### src/rtl/fetch_stage.sv
// fetch_stage: RV32I instruction-fetch stage. Owns the PC, drives the
// word-aligned fetch address to a combinational instruction memory and
// captures the returned instruction into the IF/ID register for decode.
module fetch_stage #(
   parameter logic [31:0] RESET_PC  = 32'h0000_0000,
   parameter logic [31:0] NOP_INST  = 32'h0000_0013,
   parameter logic [31:0] HALT_INST = 32'h0010_0073
) (
   input  logic        clk,
   input  logic        rst_n,
   input  logic        stall_i,
   input  logic        flush_i,
   input  logic        redirect_i,
   input  logic [31:0] redirect_pc_i,
   output logic [31:0] imem_addr_o,
   input  logic [31:0] imem_inst_i,
   output logic [31:0] if_pc_o,
   output logic [31:0] if_pc4_o,
   output logic [31:0] if_inst_o,
   output logic        if_valid_o,
   output logic        halted_o,
   output logic        misalign_o
);

   typedef enum logic [1:0] {RUN, HALT, TRAP} state_t;

   state_t      state_q, state_d;
   logic [31:0] pc_q, pc_d;
   logic [31:0] ifpc_q, ifpc_d;
   logic [31:0] ifpc4_q, ifpc4_d;
   logic [31:0] ifinst_q, ifinst_d;
   logic        ifvalid_q, ifvalid_d;
   logic        halted_q, halted_d;
   logic        misalign_q, misalign_d;

   logic [31:0] pc_plus4;
   logic        tgt_aligned;

   assign pc_plus4    = pc_q + 32'd4;   // wraps modulo 2^32
   assign tgt_aligned = (redirect_pc_i[1:0] == 2'b00);

   // Next-state: redirect > flush > stall > normal; a bubble keeps pc/pc4 of IF/ID
   always_comb begin
      state_d    = state_q;
      pc_d       = pc_q;
      ifpc_d     = ifpc_q;
      ifpc4_d    = ifpc4_q;
      ifinst_d   = ifinst_q;
      ifvalid_d  = ifvalid_q;
      halted_d   = halted_q;
      misalign_d = misalign_q;
      case (state_q)
         RUN, HALT: begin
            if (redirect_i) begin
               ifinst_d  = NOP_INST;
               ifvalid_d = 1'b0;
               if (tgt_aligned) begin
                  pc_d     = redirect_pc_i;
                  halted_d = 1'b0;
                  state_d  = RUN;
               end else begin
                  misalign_d = 1'b1;
                  state_d    = TRAP;
               end
            end else if (flush_i) begin
               ifinst_d  = NOP_INST;
               ifvalid_d = 1'b0;
               if (!stall_i && state_q == RUN) pc_d = pc_plus4;
            end else if (stall_i) begin
               // hold everything
            end else if (state_q == RUN) begin
               ifpc_d    = pc_q;
               ifpc4_d   = pc_plus4;
               ifinst_d  = imem_inst_i;
               ifvalid_d = 1'b1;
               if (imem_inst_i == HALT_INST) begin
                  // EBREAK is delivered to decode; fetch parks on it
                  halted_d = 1'b1;
                  state_d  = HALT;
               end else begin
                  pc_d = pc_plus4;
               end
            end else begin
               // halted: drain IF/ID with bubbles
               ifinst_d  = NOP_INST;
               ifvalid_d = 1'b0;
            end
         end
         default: begin
            // TRAP: frozen until reset, IF/ID bubbled every edge
            ifinst_d  = NOP_INST;
            ifvalid_d = 1'b0;
         end
      endcase
   end

   // State and pipeline registers with synchronous active-low reset
   always_ff @(posedge clk) begin
      if (!rst_n) begin
         state_q    <= RUN;
         pc_q       <= RESET_PC;
         ifpc_q     <= 32'd0;
         ifpc4_q    <= 32'd0;
         ifinst_q   <= NOP_INST;
         ifvalid_q  <= 1'b0;
         halted_q   <= 1'b0;
         misalign_q <= 1'b0;
      end else begin
         state_q    <= state_d;
         pc_q       <= pc_d;
         ifpc_q     <= ifpc_d;
         ifpc4_q    <= ifpc4_d;
         ifinst_q   <= ifinst_d;
         ifvalid_q  <= ifvalid_d;
         halted_q   <= halted_d;
         misalign_q <= misalign_d;
      end
   end

   assign imem_addr_o = pc_q;
   assign if_pc_o     = ifpc_q;
   assign if_pc4_o    = ifpc4_q;
   assign if_inst_o   = ifinst_q;
   assign if_valid_o  = ifvalid_q;
   assign halted_o    = halted_q;
   assign misalign_o  = misalign_q;

endmodule

### config.mk
export PLATFORM = ihp-sg13g2
export DESIGN_NAME = fetch_stage
export DESIGN_NICKNAME = d
export VERILOG_FILES = /design/src/rtl/fetch_stage.sv
export SDC_FILE = /design/constraint.sdc
export NUM_CORES = 1
export LEC_CHECK = 0
export ABC_CLOCK_PERIOD_IN_PS = 1780
export BUFFER_PORTS_ARGS = -buffer_cell sg13g2_buf_2
export CAP_MARGIN = 20
export CORE_ASPECT_RATIO = 2
export CORE_MARGIN = 20
export CORE_UTILIZATION = 54
export DETAILED_ROUTE_END_ITERATION = 16
export PLACE_DENSITY = 0.81
export SLEW_MARGIN = 20
export SYNTH_ARGS = -nofsm -noshare
export SYNTH_HDL_FRONTEND = slang
export SYNTH_SLANG_ARGS = --single-unit
### constraint.sdc
create_clock -name clk -period 1.78 [get_ports clk]
set_clock_uncertainty 0.15 [all_clocks]
set_input_delay 0.178 -clock clk [delete_from_list [all_inputs] [get_ports clk]]
set_output_delay 0.178 -clock clk [all_outputs]
set_load 0.01 [all_outputs]
**After elaboration in Yosys (flattened, before gate mapping)**

Index checks and enable logic that the tools add are counted.

- Flip-flop bits (word level): 133
- Input bits: 69
- Output and inout bits: 131
- Word-level logic and storage cells: 58

- Add/sub/neg operators: 1
- Eq/ne operators: 8
- Multiplexer cells: 21
- Bitwise logic cells: 6
- Reductions and logical operators: 14

Operators with widths:

| kind | number |
|---|---|
| 2-to-1 mux 32 bit | 8 |
| adder 32 x 3 -> 32 bit (second input constant) | 1 |
| == test 32 x 21 -> 1 bit (second input constant) | 1 |
| 2-to-1 mux 2 bit | 6 |
| AND reduction 6 bit | 2 |
| AND reduction 5 bit | 2 |
| 2-to-1 mux 1 bit | 7 |
| != test 2 x 1 -> 1 bit (second input constant) | 3 |
| != test 3 x 1 -> 1 bit (second input constant) | 2 |
| inverter 1 bit | 6 |
| logical NOT 2 bit | 2 |
| nonzero test 2 bit | 2 |
| OR reduction 4 bit | 1 |
| != test 3 bit (second input constant) | 1 |
| AND reduction 3 bit | 1 |
| nonzero test 3 bit | 1 |
| == test 2 x 1 -> 1 bit (second input constant) | 1 |
| OR reduction 2 bit | 1 |
| logical AND 1 bit | 1 |
| logical NOT 1 bit | 1 |

**Logic depth before layout (Yosys ltp)**

Gate-level depths: netlist of run 1.

- Word-level depth: 6
- Depth in mapped cells: 9
- Gate-level depth less buffers: 6

**Least setup slack after synthesis of run 1**

No wires, ideal clock.

- Path type: register -> register
- Start point: register pc_q[16], in the netlist imem_addr_o[16]
- End point: register pc_q[31], in the netlist imem_addr_o[31]
- Setup time: 0.126 ns
- Arrival: 1.292 ns
- Path slack: 0.212 ns
- Stages on the path, launching flop included: 8
- Buffers on the path: 1
- Cell sequence: dfrbpq_1 > buf_8 > nand4_1 > nor4_2 > nand4_1 > and2_1 > o21ai_1 > a21oi_1

- Cells in the longest elaborated chain, start to end: 6

Ends and longest elaborated chain:

| item | line | text |
|---|---|---|
| start: declaration | 28 | `logic [31:0] pc_q, pc_d;` |
| start signal: assignment | 110 | `pc_q <= pc_d;` |
| adder 32 x 3 -> 32 bit (*) | 39 | `assign pc_plus4 = pc_q + 32'd4;` |
| 2-to-1 mux 32 bit | 76 | `if (imem_inst_i == HALT_INST) begin` |
| 2-to-1 mux 32 bit | 71 | `end else if (state_q == RUN) begin` |
| 2-to-1 mux 32 bit | 69 | `end else if (stall_i) begin` |
| 2-to-1 mux 32 bit (*) | 65 | `end else if (flush_i) begin` |
| 2-to-1 mux 32 bit (*) | 54 | `if (redirect_i) begin` |

Mark *: on every way between the ends. The rest lies on a longest branch, timed or not. The select of a mux whose other input is x is not followed.
A chain may end at the register's enable or synchronous reset.

**Worst setup path in the final report of run 1**

- Start point: input port imem_inst_i[18]
- End point: register pc_q[18], in the netlist imem_addr_o[18]

- Cells in the longest elaborated chain, start to end: 3

Ends and longest elaborated chain:

| item | line | text |
|---|---|---|
| start: declaration | 16 | `input logic [31:0] imem_inst_i,` |
| == test 32 x 21 -> 1 bit | 76 |  |
| != test 3 bit (no source line) | - |  |
| AND reduction 6 bit (no source line) | - |  |

No other way between the ends.

==> metrics.txt, run 1 <==
# TYPE chip_impl_metric gauge
chip_impl_info{name="worst_path_dominant_cell_family",value="buffers and inverters"} 1
chip_impl_metric{name="drt_first_iter_violations",unit=""} 538
chip_impl_metric{name="drt-wirelength-per-cell",unit="µm"} 27.8
chip_impl_metric{name="fin_crit_sh",unit="%"} 96.3
chip_impl_metric{name="hold_viol",unit=""} 0
chip_impl_metric{name="routed_via_density",unit=""} 5.82
chip_impl_info{name="critical_setup_path_kind",value="in -> reg"} 1
chip_impl_metric{name="antenna_found_initial",unit=""} 0
chip_impl_metric{name="cts.htree.levels",unit=""} 5
chip_impl_info{name="holdCritStartpoint",value="stall_i"} 1
chip_impl_info{name="cts.root.buffer_cell",value="sg13g2_buf_8"} 1
chip_impl_metric{name="path_buf_inv",unit=""} 5
chip_impl_metric{name="regToRegSetupSlack",unit="ns"} 0.12
chip_impl_metric{name="num-fill-cells",unit=""} 865
chip_impl_metric{name="timing.reg2reg.worst_path_depth",unit=""} 7
chip_impl_metric{name="drive_gt1_share",unit="%"} 22.0
chip_impl_info{name="main_combinational_cell_family_by_area_after_synthesis",value="simple AND/OR/NAND/NOR gates"} 1
chip_impl_metric{name="globalRouteOverflowTotal",unit=""} 0
chip_impl_metric{name="die_w",unit="µm"} 146
chip_impl_info{name="critical_path.endpoint_type",value="flip-flop"} 1
chip_impl_metric{name="critical_path_peak_fanout",unit=""} 7
chip_impl_metric{name="cts.sink_count",unit=""} 131
chip_impl_info{name="worstHoldPathType",value="in -> reg"} 1
chip_impl_metric{name="groute.usage.overall",unit="%"} 12.6
chip_impl_info{name="worst_reg2reg_path_startpoint",value="state_q[1]"} 1
chip_impl_metric{name="clock.fmax",unit="MHz"} 583
chip_impl_metric{name="cts.path.max_buffers",unit=""} 3
chip_impl_metric{name="placement.io_buffers",unit=""} 199
chip_impl_info{name="critPathSlowestCell",value="sg13g2_dlygate4sd3_1"} 1
chip_impl_metric{name="post-route-drc-count",unit=""} 0
chip_impl_info{name="most-common-layout-cells",value="sg13g2_buf_2, sg13g2_dfrbpq_1, sg13g2_tiehi"} 1
chip_impl_metric{name="fanout_violations",unit=""} 1
chip_impl_metric{name="grt_start_max_net_pins",unit=""} 17
chip_impl_info{name="startpoint_type",value="primary input"} 1
chip_impl_metric{name="synth_compound_gate_area_share",unit="%"} 14.1
chip_impl_metric{name="synth_xor_area_share",unit="%"} 3.46
chip_impl_metric{name="leakagePower",unit="µW"} 0.407
chip_impl_metric{name="placement.cell_area",unit="mm²"} 0.0151
chip_impl_metric{name="yosys.cell_types.count",unit=""} 30
chip_impl_metric{name="flow.area_growth_from_synthesis",unit="%"} 46.2
chip_impl_metric{name="timing.critical_path.slowest_cell_delay",unit="ns"} 0.37
chip_impl_metric{name="die_area",unit="mm²"} 0.0369
chip_impl_info{name="violations",value="max-fanout violations"} 1
chip_impl_metric{name="grt_pass1_vias",unit=""} 7116
chip_impl_info{name="r2r_end",value="if_inst_o[29]"} 1
chip_impl_metric{name="synth-warning-count",unit=""} 1
chip_impl_metric{name="max_cap_violations",unit=""} 0
chip_impl_metric{name="detailed_route_wl",unit="µm"} 34700
chip_impl_metric{name="slew_headroom",unit="%"} 83.4
chip_impl_info{name="path_cells",value="dlygate4sd3_1, buf_2, nor4_2, nand4_1, nor4_2, buf_2, a21o_1, buf_8, buf_1, o21ai_1, a21oi_1"} 1
chip_impl_info{name="cts_tree",value="built"} 1
chip_impl_metric{name="combined_area_of_the_multi_input_logic_cells",unit="mm²"} 0.00495
chip_impl_metric{name="floorplan.core_area",unit="mm²"} 0.0220
chip_impl_metric{name="gpl_wtd_cong",unit=""} 0.574
chip_impl_metric{name="final_util",unit="%"} 81.0
chip_impl_metric{name="worst_pin_slew",unit="ns"} 0.415
chip_impl_metric{name="pwr_density_cell",unit="mW/mm²"} 481
chip_impl_metric{name="ys_seq_area_share",unit="%"} 52.8
chip_impl_metric{name="worstHoldPathCells",unit=""} 4
chip_impl_metric{name="postSynthAreaPerCell",unit="µm²"} 15.9
chip_impl_info{name="final_common_cell",value="sg13g2_buf_2"} 1
chip_impl_metric{name="die_height",unit="µm"} 252
chip_impl_metric{name="grt_first_pass_wirelength",unit="µm"} 52100
chip_impl_metric{name="ys_ff_latch",unit=""} 131
chip_impl_metric{name="synth.cell_area",unit="mm²"} 0.0122
chip_impl_metric{name="synthSimpleGateAreaFrac",unit="%"} 22.8
chip_impl_metric{name="post-route-min-period",unit="ns"} 1.71
chip_impl_metric{name="peakVddDrop",unit="mV"} 10.6
chip_impl_metric{name="worstSkewPairLatency",unit="ns"} 0.37
chip_impl_info{name="run_status",value="complete, but fails checks"} 1
chip_impl_metric{name="drt_pre_antenna_iters",unit=""} 5
chip_impl_metric{name="synth.area.mux_share",unit="%"} 0.149
chip_impl_metric{name="final_net_count",unit=""} 1315
chip_impl_metric{name="cts_buf_count",unit=""} 49
chip_impl_metric{name="syn-instance-count",unit=""} 766
chip_impl_metric{name="critPathArrivalTime",unit="ns"} 1.80
chip_impl_metric{name="start_util",unit="%"} 55.4
chip_impl_metric{name="tap-cell-count",unit=""} 0
chip_impl_metric{name="detailed_place_hpwl",unit="µm"} 23300
chip_impl_info{name="synth_ff_type",value="sg13g2_dfrbpq_1"} 1
chip_impl_metric{name="ant_nets",unit=""} 0
chip_impl_info{name="timing.hold.worst_endpoint",value="if_inst_o[8]"} 1
chip_impl_metric{name="ant_cells",unit=""} 0
chip_impl_metric{name="critical_path_cell_count",unit=""} 11
chip_impl_metric{name="floorplan.io_pins",unit=""} 200
chip_impl_metric{name="dr_total_vias",unit=""} 7255
chip_impl_metric{name="std_cell_rows",unit=""} 55
chip_impl_metric{name="cp_data_required_time",unit="ns"} 1.87
chip_impl_metric{name="regArea",unit="mm²"} 0.00642
chip_impl_metric{name="setup-violations-final",unit=""} 0
chip_impl_metric{name="clk_pin_slew",unit="ns"} 0.02
chip_impl_metric{name="design_area",unit="mm²"} 0.0178
chip_impl_metric{name="drv_slew",unit=""} 0
-- state kept, by name (all words and copies together), names as in the netlist --
register,cells
if_pc4_o,30
state_q,2
if_inst_o,32
halted_o,1
if_valid_o,1
misalign_o,1
imem_addr_o,32
if_pc_o,32
-- area by class of cell --
| cell class | count | share of cell area [%] |
|---|---|---|
| inverters | 6 | 0.184 |
| clock buffers | 49 | 8.46 |
| flip-flops and latches | 131 | 36.1 |
| multi-input cells | 542 | 27.8 |
| repair buffers | 385 | 22.0 |
| tie cells | 131 | 5.35 |
| clock inverters | 3 | 0.0919 |
-- stage by stage --
stage	setup TNS (ns)	std cells	hold slack [ns]	total power, µW	setup slack [ns]
floorplan	0	896	0.113	4440	0.212
global placement	0	1123	0.130	4660	0.0839
detailed placement	0	1123	0.135	4660	0.0330
CTS	0	1243	0.0427	8510	0.0359
global route	-0.281	1247	0.0565	8750	-0.0387
finish	0	1247	0.0730	8540	0.0659
-- logic make-up after synthesis --
family	count (synthesis)
other cells	1
compound gates	180
simple gates	332
buf+inv	92
mux	1
flops	131
xor+xnor	29
-- cell usage after synthesis (10+ instances only) --
cell | number | area, µm²
sg13g2_dfrbpq_1 | 131 | 6420
sg13g2_nor2_1 | 106 | 769
sg13g2_nand2_1 | 89 | 646
sg13g2_a21oi_1 | 88 | 798
sg13g2_buf_1 | 63 | 457
sg13g2_o21ai_1 | 50 | 454
sg13g2_nor3_1 | 40 | 363
sg13g2_a22oi_1 | 38 | 412
sg13g2_and2_1 | 28 | 254
sg13g2_nand2b_1 | 18 | 163
sg13g2_nand4_1 | 15 | 163
sg13g2_xnor2_1 | 15 | 218
sg13g2_xor2_1 | 14 | 203
sg13g2_nand3_1 | 12 | 109
sg13g2_buf_4 | 10 | 145
sg13g2_nor4_1 | 10 | 109
-- worst max path at each step --
| stage | startpoint | endpoint |
|---|---|---|
| 3_3_place_gp | imem_inst_i[18] | imem_addr_o[13] |
| 6_report | imem_inst_i[18] | imem_addr_o[18] |
| 2_1_floorplan | imem_addr_o[16] | imem_addr_o[31] |
| 3_5_place_dp | imem_inst_i[18] | imem_addr_o[18] |
| 5_1_grt | imem_inst_i[18] | imem_addr_o[13] |
| 4_1_cts | imem_inst_i[18] | imem_addr_o[13] |
-- worst reg2reg max path: cells and delay by family (launching register included) --
family	cells	stage delay (ns)
buf+inv	4	0.75
simple gates	2	0.30
compound gates	1	0.12
flops	1	0.22
-- timing repair --
action / 4_1_cts / 5_1_grt
endpoints found under the hold margin: 68 / 0
setup buffers: 0 / 4
hold buffers: 68 / 0
gates resized for setup: 0 / 3
setup endpoints to repair: 0 / 25
-- power breakdown --
part,switching (µW),internal (µW)
combinational,348,289
clock,1110,2660
sequential,43.3,4080
total,1500,7040
-- metal layers --
layer / track usage, % / wire length, µm / vias to the layer above
Metal5: 0 / 8 / -
Metal4: 1.17 / 2160 / 4
Metal3: 17.9 / 14400 / 339
Metal2: 33.1 / 18100 / 3376
Metal1: - / - / 3536
(Power assumes the default switching activity.)
==> inputs of run 2 (changes only) <==
--- a/config.mk
+++ b/config.mk
@@ -8,7 +8,7 @@
 export ABC_CLOCK_PERIOD_IN_PS = 1780
 export BUFFER_PORTS_ARGS = -buffer_cell sg13g2_buf_2
 export CAP_MARGIN = 20
-export CORE_ASPECT_RATIO = 2
+export CORE_ASPECT_RATIO = 1.1
 export CORE_MARGIN = 20
 export CORE_UTILIZATION = 54
 export DETAILED_ROUTE_END_ITERATION = 16
==> run 2 against run 1 <==
The flow still finishes with violations (max-fanout violations); via count fell by 2.2%; final cell count down 0.64%; hold slack got worse by 0.027 ns; combinational power fell by 3%.
==> metrics.txt, run 2 (synthesis gave the netlist of run 1 again) <==
# TYPE chip_impl_metric gauge
chip_impl_metric{name="die_height",unit="µm"} 197
chip_impl_metric{name="clk_pin_slew",unit="ns"} 0.02
chip_impl_metric{name="die_area",unit="mm²"} 0.0361
chip_impl_metric{name="totalNegativeSetupSlack",unit="ns"} 0
chip_impl_metric{name="post-route-min-period",unit="ns"} 1.71
chip_impl_metric{name="final_net_count",unit=""} 1307
chip_impl_info{name="cts_tree",value="built"} 1
chip_impl_metric{name="die_w",unit="µm"} 183
chip_impl_info{name="timing.hold.worst_endpoint",value="misalign_o"} 1
chip_impl_metric{name="setup-violations-final",unit=""} 0
chip_impl_metric{name="cts_buf_count",unit=""} 49
chip_impl_metric{name="start_util",unit="%"} 56.4
chip_impl_metric{name="combinationalPowerShare",unit="%"} 7.3
chip_impl_metric{name="ant_cells",unit=""} 0
chip_impl_info{name="cts.root.buffer_cell",value="sg13g2_buf_8"} 1
chip_impl_info{name="run_status",value="complete, but fails checks"} 1
chip_impl_info{name="startpoint_type",value="primary input"} 1
chip_impl_metric{name="detailed_routed_wire_length_on_metal4",unit="µm"} 1720
chip_impl_metric{name="drv_slew",unit=""} 0
chip_impl_metric{name="power.internal",unit="µW"} 7030
chip_impl_metric{name="tap-cell-count",unit=""} 0
chip_impl_metric{name="floorplan.core_area",unit="mm²"} 0.0216
chip_impl_info{name="most-common-layout-cells",value="sg13g2_buf_2, sg13g2_dfrbpq_1, sg13g2_tiehi"} 1
chip_impl_metric{name="drt_pre_antenna_iters",unit=""} 5
chip_impl_metric{name="pwr_density_cell",unit="mW/mm²"} 480
chip_impl_info{name="grt_setup_unrepaired",value="no"} 1
chip_impl_metric{name="cp_data_required_time",unit="ns"} 1.86
chip_impl_info{name="violations",value="max-fanout violations"} 1
chip_impl_metric{name="peakVddDrop",unit="mV"} 4.88
chip_impl_info{name="worstHoldPathType",value="in -> reg"} 1
chip_impl_metric{name="dp.cells",unit=""} 1111
chip_impl_info{name="holdCritStartpoint",value="redirect_pc_i[1]"} 1
chip_impl_metric{name="clockPowerShare",unit="%"} 44.2
chip_impl_metric{name="drive_gt1_share",unit="%"} 22.2
chip_impl_metric{name="worstSkewPairLatency",unit="ns"} 0.36
chip_impl_info{name="worst_reg2reg_path_startpoint",value="imem_addr_o[12]"} 1
chip_impl_metric{name="critPathArrivalTime",unit="ns"} 1.79
chip_impl_metric{name="hold_viol",unit=""} 0
chip_impl_metric{name="num-fill-cells",unit=""} 791
chip_impl_metric{name="critical_path_peak_fanout",unit=""} 8
chip_impl_info{name="r2r_end",value="imem_addr_o[23]"} 1
chip_impl_metric{name="grt_first_pass_wirelength",unit="µm"} 50100
chip_impl_metric{name="gpl_wtd_cong",unit=""} 0.543
chip_impl_metric{name="dr_wl_metal3",unit="µm"} 13000
chip_impl_metric{name="fanout_violations",unit=""} 1
chip_impl_metric{name="timing.critical_path.slowest_cell_delay",unit="ns"} 0.37
chip_impl_metric{name="finalWorstSetupSlack",unit="ns"} 0.0678
chip_impl_metric{name="pre_cts_slack",unit="ns"} 0.00168
chip_impl_metric{name="grt_start_max_net_pins",unit=""} 17
chip_impl_metric{name="clock.fmax",unit="MHz"} 584
chip_impl_metric{name="placement.io_buffers",unit=""} 199
chip_impl_metric{name="wire_length_on_metal2",unit="µm"} 18100
chip_impl_metric{name="final_util",unit="%"} 82.2
chip_impl_metric{name="total_switching_power",unit="µW"} 1470
chip_impl_metric{name="drt-wirelength-per-cell",unit="µm"} 26.5
chip_impl_metric{name="cts.sink_count",unit=""} 131
chip_impl_info{name="final_common_cell",value="sg13g2_buf_2"} 1
chip_impl_metric{name="timing.reg2reg.worst_path_depth",unit=""} 7
chip_impl_info{name="critical_path.endpoint_type",value="flip-flop"} 1
chip_impl_metric{name="routed_via_density",unit=""} 5.73
chip_impl_metric{name="grt_pass1_vias",unit=""} 7064
chip_impl_metric{name="std_cell_rows",unit=""} 40
chip_impl_metric{name="non_filler_cells_in_the_finished_layout",unit=""} 1239
chip_impl_metric{name="ant_nets",unit=""} 0
chip_impl_metric{name="regToRegSetupSlack",unit="ns"} 0.12
chip_impl_metric{name="worst_pin_slew",unit="ns"} 0.364
chip_impl_metric{name="detailed_route_wl",unit="µm"} 32900
chip_impl_metric{name="groute.usage.overall",unit="%"} 12.1
chip_impl_metric{name="globalRouteOverflowTotal",unit=""} 0
chip_impl_metric{name="total_power",unit="µW"} 8510
chip_impl_metric{name="slew_headroom",unit="%"} 85.5
chip_impl_metric{name="leakagePower",unit="µW"} 0.394
chip_impl_info{name="path_cells",value="dlygate4sd3_1, buf_2, nor4_1, nand2_1, nor4_1, buf_2, a21o_2, buf_8, o21ai_1, a21oi_1"} 1
chip_impl_metric{name="worstHoldPathCells",unit=""} 4
chip_impl_metric{name="dr_total_vias",unit=""} 7096
chip_impl_metric{name="post-route-drc-count",unit=""} 0
chip_impl_metric{name="fin_crit_sh",unit="%"} 96.2
chip_impl_metric{name="floorplan.io_pins",unit=""} 200
chip_impl_metric{name="detailed_place_hpwl",unit="µm"} 22700
chip_impl_metric{name="flow.area_growth_from_synthesis",unit="%"} 45.7
chip_impl_metric{name="antenna_found_initial",unit=""} 0
chip_impl_metric{name="cts.path.max_buffers",unit=""} 3
chip_impl_metric{name="max_cap_violations",unit=""} 0
chip_impl_metric{name="cts.htree.levels",unit=""} 5
chip_impl_metric{name="drt_first_iter_violations",unit=""} 531
chip_impl_info{name="critical_setup_path_kind",value="in -> reg"} 1
chip_impl_metric{name="switching_share",unit="%"} 17.3
chip_impl_metric{name="share_seq_of_total_power",unit="%"} 48.5
chip_impl_info{name="critPathSlowestCell",value="sg13g2_dlygate4sd3_1"} 1
## run 2: cell types whose count changed in the layout (fill, tap and decap cells not counted)
cell / delta
sg13g2_buf_1: -14
sg13g2_dlygate4sd3_1: +4
sg13g2_buf_2: +3
sg13g2_buf_8: -2
sg13g2_nor4_1: +2
sg13g2_nor4_2: -2
sg13g2_a21o_1: -1
sg13g2_a21o_2: +1
sg13g2_buf_4: +1
## run 2: per-layer routing
| metal | vias up | track usage [%] | share of wire, % |
|---|---|---|---|
| Metal3 | 263 | 16.8 | 40 |
| Metal5 | - | 0 | 0 |
| Metal4 | 0 | 0.546 | 5.2 |
| Metal2 | 3316 | 33.0 | 55 |
| Metal1 | 3517 | - | - |
## run 2: how the worst max path moves through the flow
stage                                from               to  slack, ns  cells after the start
final                     imem_inst_i[27]  imem_addr_o[16]       0.07                     10
after CTS                 imem_inst_i[16]  imem_addr_o[16]       0.01                     10
after detailed placement  imem_addr_o[12]  imem_addr_o[26]      0.002                      7
after global placement    imem_inst_i[19]   imem_addr_o[3]      0.004                      9
after floorplan           imem_addr_o[16]  imem_addr_o[31]       0.21                      7
after global routing      imem_addr_o[18]  imem_addr_o[30]      0.007                      7
## run 2: what timing repair did
action / 4_1_cts / 5_1_grt
gates cloned: 0 / 0
pin swaps: 1 / 4
setup endpoints to repair: 1 / 29
hold buffers: 72 / 0
gates resized for setup: 0 / 6
setup buffers: 1 / 3
endpoints found under the hold margin: 67 / 0
## run 2: cell type report
type / instances / area (µm²) / share of cell area (%)
Sequential cell: 131 / 6420 / 36.2
Multi-Input combinational cell: 542 / 4930 / 27.8
Timing Repair Buffer: 377 / 3860 / 21.8
Clock buffer: 49 / 1500 / 8.49
Tie cell: 131 / 951 / 5.37
Inverter: 6 / 32.7 / 0.184
Clock inverter: 3 / 16.3 / 0.0922
## run 2: metrics by stage
stage / hold slack [ns] / instance area (µm²)
2_1_floorplan: 0.113 / 13100
3_3_place_gp: 0.125 / 14900
3_5_place_dp: 0.135 / 14900
4_1_cts: 0.00895 / 17700
5_1_grt: 0.0276 / 17700
6_report: 0.0462 / 17700
## run 2: power by group through the flow
| stage | registers [µW] | logic [µW] | clock network (µW) |
|---|---|---|---|
| 3_3_place_gp | 4150 | 485 | 0 |
| 5_1_grt | 4130 | 674 | 3930 |
| 3_5_place_dp | 4160 | 491 | 0 |
| 6_report | 4130 | 618 | 3760 |
| 4_1_cts | 4130 | 595 | 3760 |
| 2_1_floorplan | 4160 | 280 | 0 |
## run 2: worst max-delay path: cells and delay by family
family                 cells  cell delay [ns]
AOI/OAI and AO/OA          3             0.39
and+or+nand+nor            3             0.50
buffers and inverters      4             0.71
==> inputs of run 3 (changes only) <==
--- a/config.mk
+++ b/config.mk
@@ -9,10 +9,10 @@
 export BUFFER_PORTS_ARGS = -buffer_cell sg13g2_buf_2
 export CAP_MARGIN = 20
 export CORE_ASPECT_RATIO = 1.1
-export CORE_MARGIN = 20
 export CORE_UTILIZATION = 54
 export DETAILED_ROUTE_END_ITERATION = 16
 export PLACE_DENSITY = 0.81
+export RECOVER_POWER = 100
 export SLEW_MARGIN = 20
 export SYNTH_ARGS = -nofsm -noshare
 export SYNTH_HDL_FRONTEND = slang
==> run 3 against run 2 <==
The flow still finishes with violations (max-fanout violations); non-clock buffer count rose by 10; worst setup slack got worse by 0.025 ns; total power fell by 0.27%; routed wire length fell by 1.9%.
==> metrics.txt, run 3 (synthesis gave the netlist of run 1 again) <==
# TYPE chip_impl_metric gauge
chip_impl_info{name="run_status",value="complete, but fails checks"} 1
chip_impl_info{name="violations",value="max-fanout violations"} 1
chip_impl_metric{name="die_w",unit="µm"} 178
chip_impl_metric{name="grt_pass1_vias",unit=""} 6988
chip_impl_metric{name="clk_pin_slew",unit="ns"} 0.02
chip_impl_info{name="critical_setup_path_kind",value="in -> reg"} 1
chip_impl_metric{name="max_cap_violations",unit=""} 0
chip_impl_metric{name="cp_data_required_time",unit="ns"} 1.86
chip_impl_metric{name="post-route-min-period",unit="ns"} 1.74
chip_impl_metric{name="groute.usage.overall",unit="%"} 12.6
chip_impl_metric{name="worstSkewPairLatency",unit="ns"} 0.36
chip_impl_metric{name="combined_area_of_the_multi_input_logic_cells",unit="mm²"} 0.00496
chip_impl_metric{name="drt_pre_antenna_iters",unit=""} 5
chip_impl_metric{name="start_util",unit="%"} 55.0
chip_impl_metric{name="slew_headroom",unit="%"} 85.2
chip_impl_metric{name="post-route-drc-count",unit=""} 0
chip_impl_metric{name="globalRouteOverflowTotal",unit=""} 0
chip_impl_metric{name="finalWorstSetupSlack",unit="ns"} 0.0425
chip_impl_metric{name="grt_start_max_net_pins",unit=""} 17
chip_impl_info{name="worstHoldPathType",value="in -> reg"} 1
chip_impl_metric{name="worst_pin_slew",unit="ns"} 0.371
chip_impl_metric{name="drv_slew",unit=""} 0
chip_impl_metric{name="dr_total_vias",unit=""} 7073
chip_impl_metric{name="hold_viol",unit=""} 0
chip_impl_metric{name="die_height",unit="µm"} 192
chip_impl_metric{name="cts.path.max_buffers",unit=""} 3
chip_impl_metric{name="grt_first_pass_wirelength",unit="µm"} 49600
chip_impl_info{name="critical_path.endpoint_type",value="flip-flop"} 1
chip_impl_info{name="final_common_cell",value="sg13g2_buf_1"} 1
chip_impl_metric{name="critPathArrivalTime",unit="ns"} 1.82
chip_impl_metric{name="drt_first_iter_violations",unit=""} 556
chip_impl_metric{name="tap-cell-count",unit=""} 0
chip_impl_metric{name="clock.fmax",unit="MHz"} 576
chip_impl_info{name="worst_reg2reg_path_startpoint",value="state_q[1]"} 1
chip_impl_metric{name="non_filler_cells_in_the_finished_layout",unit=""} 1249
chip_impl_metric{name="leakagePower",unit="µW"} 0.415
chip_impl_metric{name="floorplan.io_pins",unit=""} 200
chip_impl_metric{name="peakVddDrop",unit="mV"} 12.1
chip_impl_metric{name="detailed_place_hpwl",unit="µm"} 22100
chip_impl_metric{name="num-fill-cells",unit=""} 933
chip_impl_metric{name="drive_gt1_share",unit="%"} 11.5
chip_impl_metric{name="gpl_wtd_cong",unit=""} 0.547
chip_impl_info{name="crit_path_start",value="imem_inst_i[17]"} 1
chip_impl_metric{name="fin_crit_sh",unit="%"} 97.6
chip_impl_metric{name="routed_via_density",unit=""} 5.66
chip_impl_info{name="most-common-layout-cells",value="sg13g2_buf_1, sg13g2_dfrbpq_1, sg13g2_tiehi"} 1
chip_impl_metric{name="cts.htree.levels",unit=""} 5
chip_impl_metric{name="detailed_route_wl",unit="µm"} 32200
chip_impl_metric{name="flow.area_growth_from_synthesis",unit="%"} 44.6
chip_impl_info{name="cts_tree",value="built"} 1
chip_impl_metric{name="placement.io_buffers",unit=""} 199
chip_impl_metric{name="dp.cells",unit=""} 1118
chip_impl_info{name="startpoint_type",value="primary input"} 1
chip_impl_metric{name="cts_buf_count",unit=""} 49
chip_impl_metric{name="ant_cells",unit=""} 0
chip_impl_metric{name="pwr_density_cell",unit="mW/mm²"} 483
chip_impl_metric{name="die_area",unit="mm²"} 0.0343
chip_impl_metric{name="std_cell_rows",unit=""} 41
chip_impl_metric{name="floorplan.core_area",unit="mm²"} 0.0221
chip_impl_metric{name="regArea",unit="mm²"} 0.00642
chip_impl_metric{name="pre_cts_slack",unit="ns"} 0.0277
chip_impl_metric{name="ant_nets",unit=""} 0
chip_impl_metric{name="antenna_found_initial",unit=""} 0
chip_impl_info{name="cts.root.buffer_cell",value="sg13g2_buf_8"} 1
chip_impl_metric{name="cts.sink_count",unit=""} 131
chip_impl_metric{name="critical_path_peak_fanout",unit=""} 8
chip_impl_info{name="holdCritStartpoint",value="redirect_pc_i[10]"} 1
chip_impl_metric{name="drt-wirelength-per-cell",unit="µm"} 25.8
chip_impl_metric{name="setup-violations-final",unit=""} 0
chip_impl_metric{name="fanout_violations",unit=""} 1
chip_impl_metric{name="final_net_count",unit=""} 1317
-- run 3: cell count changes in the layout (fill, tap and decap cells not counted), sizes merged --
cell	change
buf	+12
dlygate4sd3	-2
-- run 3: through the flow --
stage	total power [µW]	hold WS, ns	setup TNS [ns]	utilization (%)	area, µm²
floorplan	4440	0.113	0	-	13100
global placement	4650	0.126	0	68.2	15100
detailed placement	4650	0.127	0	68.2	15100
CTS	8480	0.00145	0	80.3	17700
global route	8710	0.0165	-0.0101	79.6	17600
finish	8480	0.0293	0	79.6	17600
-- run 3: worst max-delay path, stage by stage --
cell and delay [ns]:
sg13g2_dlygate4sd3_1 0.38, sg13g2_buf_2 0.10, sg13g2_nor4_2 0.12, sg13g2_nand4_1 0.18
sg13g2_nor4_2 0.19, sg13g2_buf_2 0.15, sg13g2_a21o_2 0.15, sg13g2_buf_8 0.10
sg13g2_buf_8 0.08, sg13g2_o21ai_1 0.09, sg13g2_a21oi_1 0.10
-- run 3: timing repair --
action                                  CTS  global route
hold endpoints to repair                 65             0
hold buffers                             70             0
setup buffers                             0             9
resized for setup                         0             9
endpoints found under the setup margin    0            34
-- run 3: final timing paths --
path,to,slack (ns),depth (start not counted)
min,imem_addr_o[10],0.03,4
max reg2reg,if_inst_o[5],0.09,5
min reg2reg,imem_addr_o[0],0.13,1
max,imem_addr_o[12],0.04,11
-- run 3: area by class of cell --
class                   instances  area share (%)
clock inverters                 3          0.0929
flip-flops and latches        131            36.5
clock buffers                  49            8.55
tie cells                     131            5.41
repair buffers                387            21.1
multi-input cells             542            28.2
inverters                       6           0.186
-- run 3: routing by layer --
metal	wire length, µm	track usage, %	vias to the layer above
Metal5	6	0	-
Metal4	1940	0.869	4
Metal3	12400	16.9	295
Metal2	17800	34.8	3238
Metal1	-	-	3536
-- run 3: power by group --
part / switching, µW / internal [µW]
combinational: 335 / 274
clock: 1090 / 2660
sequential: 41.5 / 4080
total: 1460 / 7020
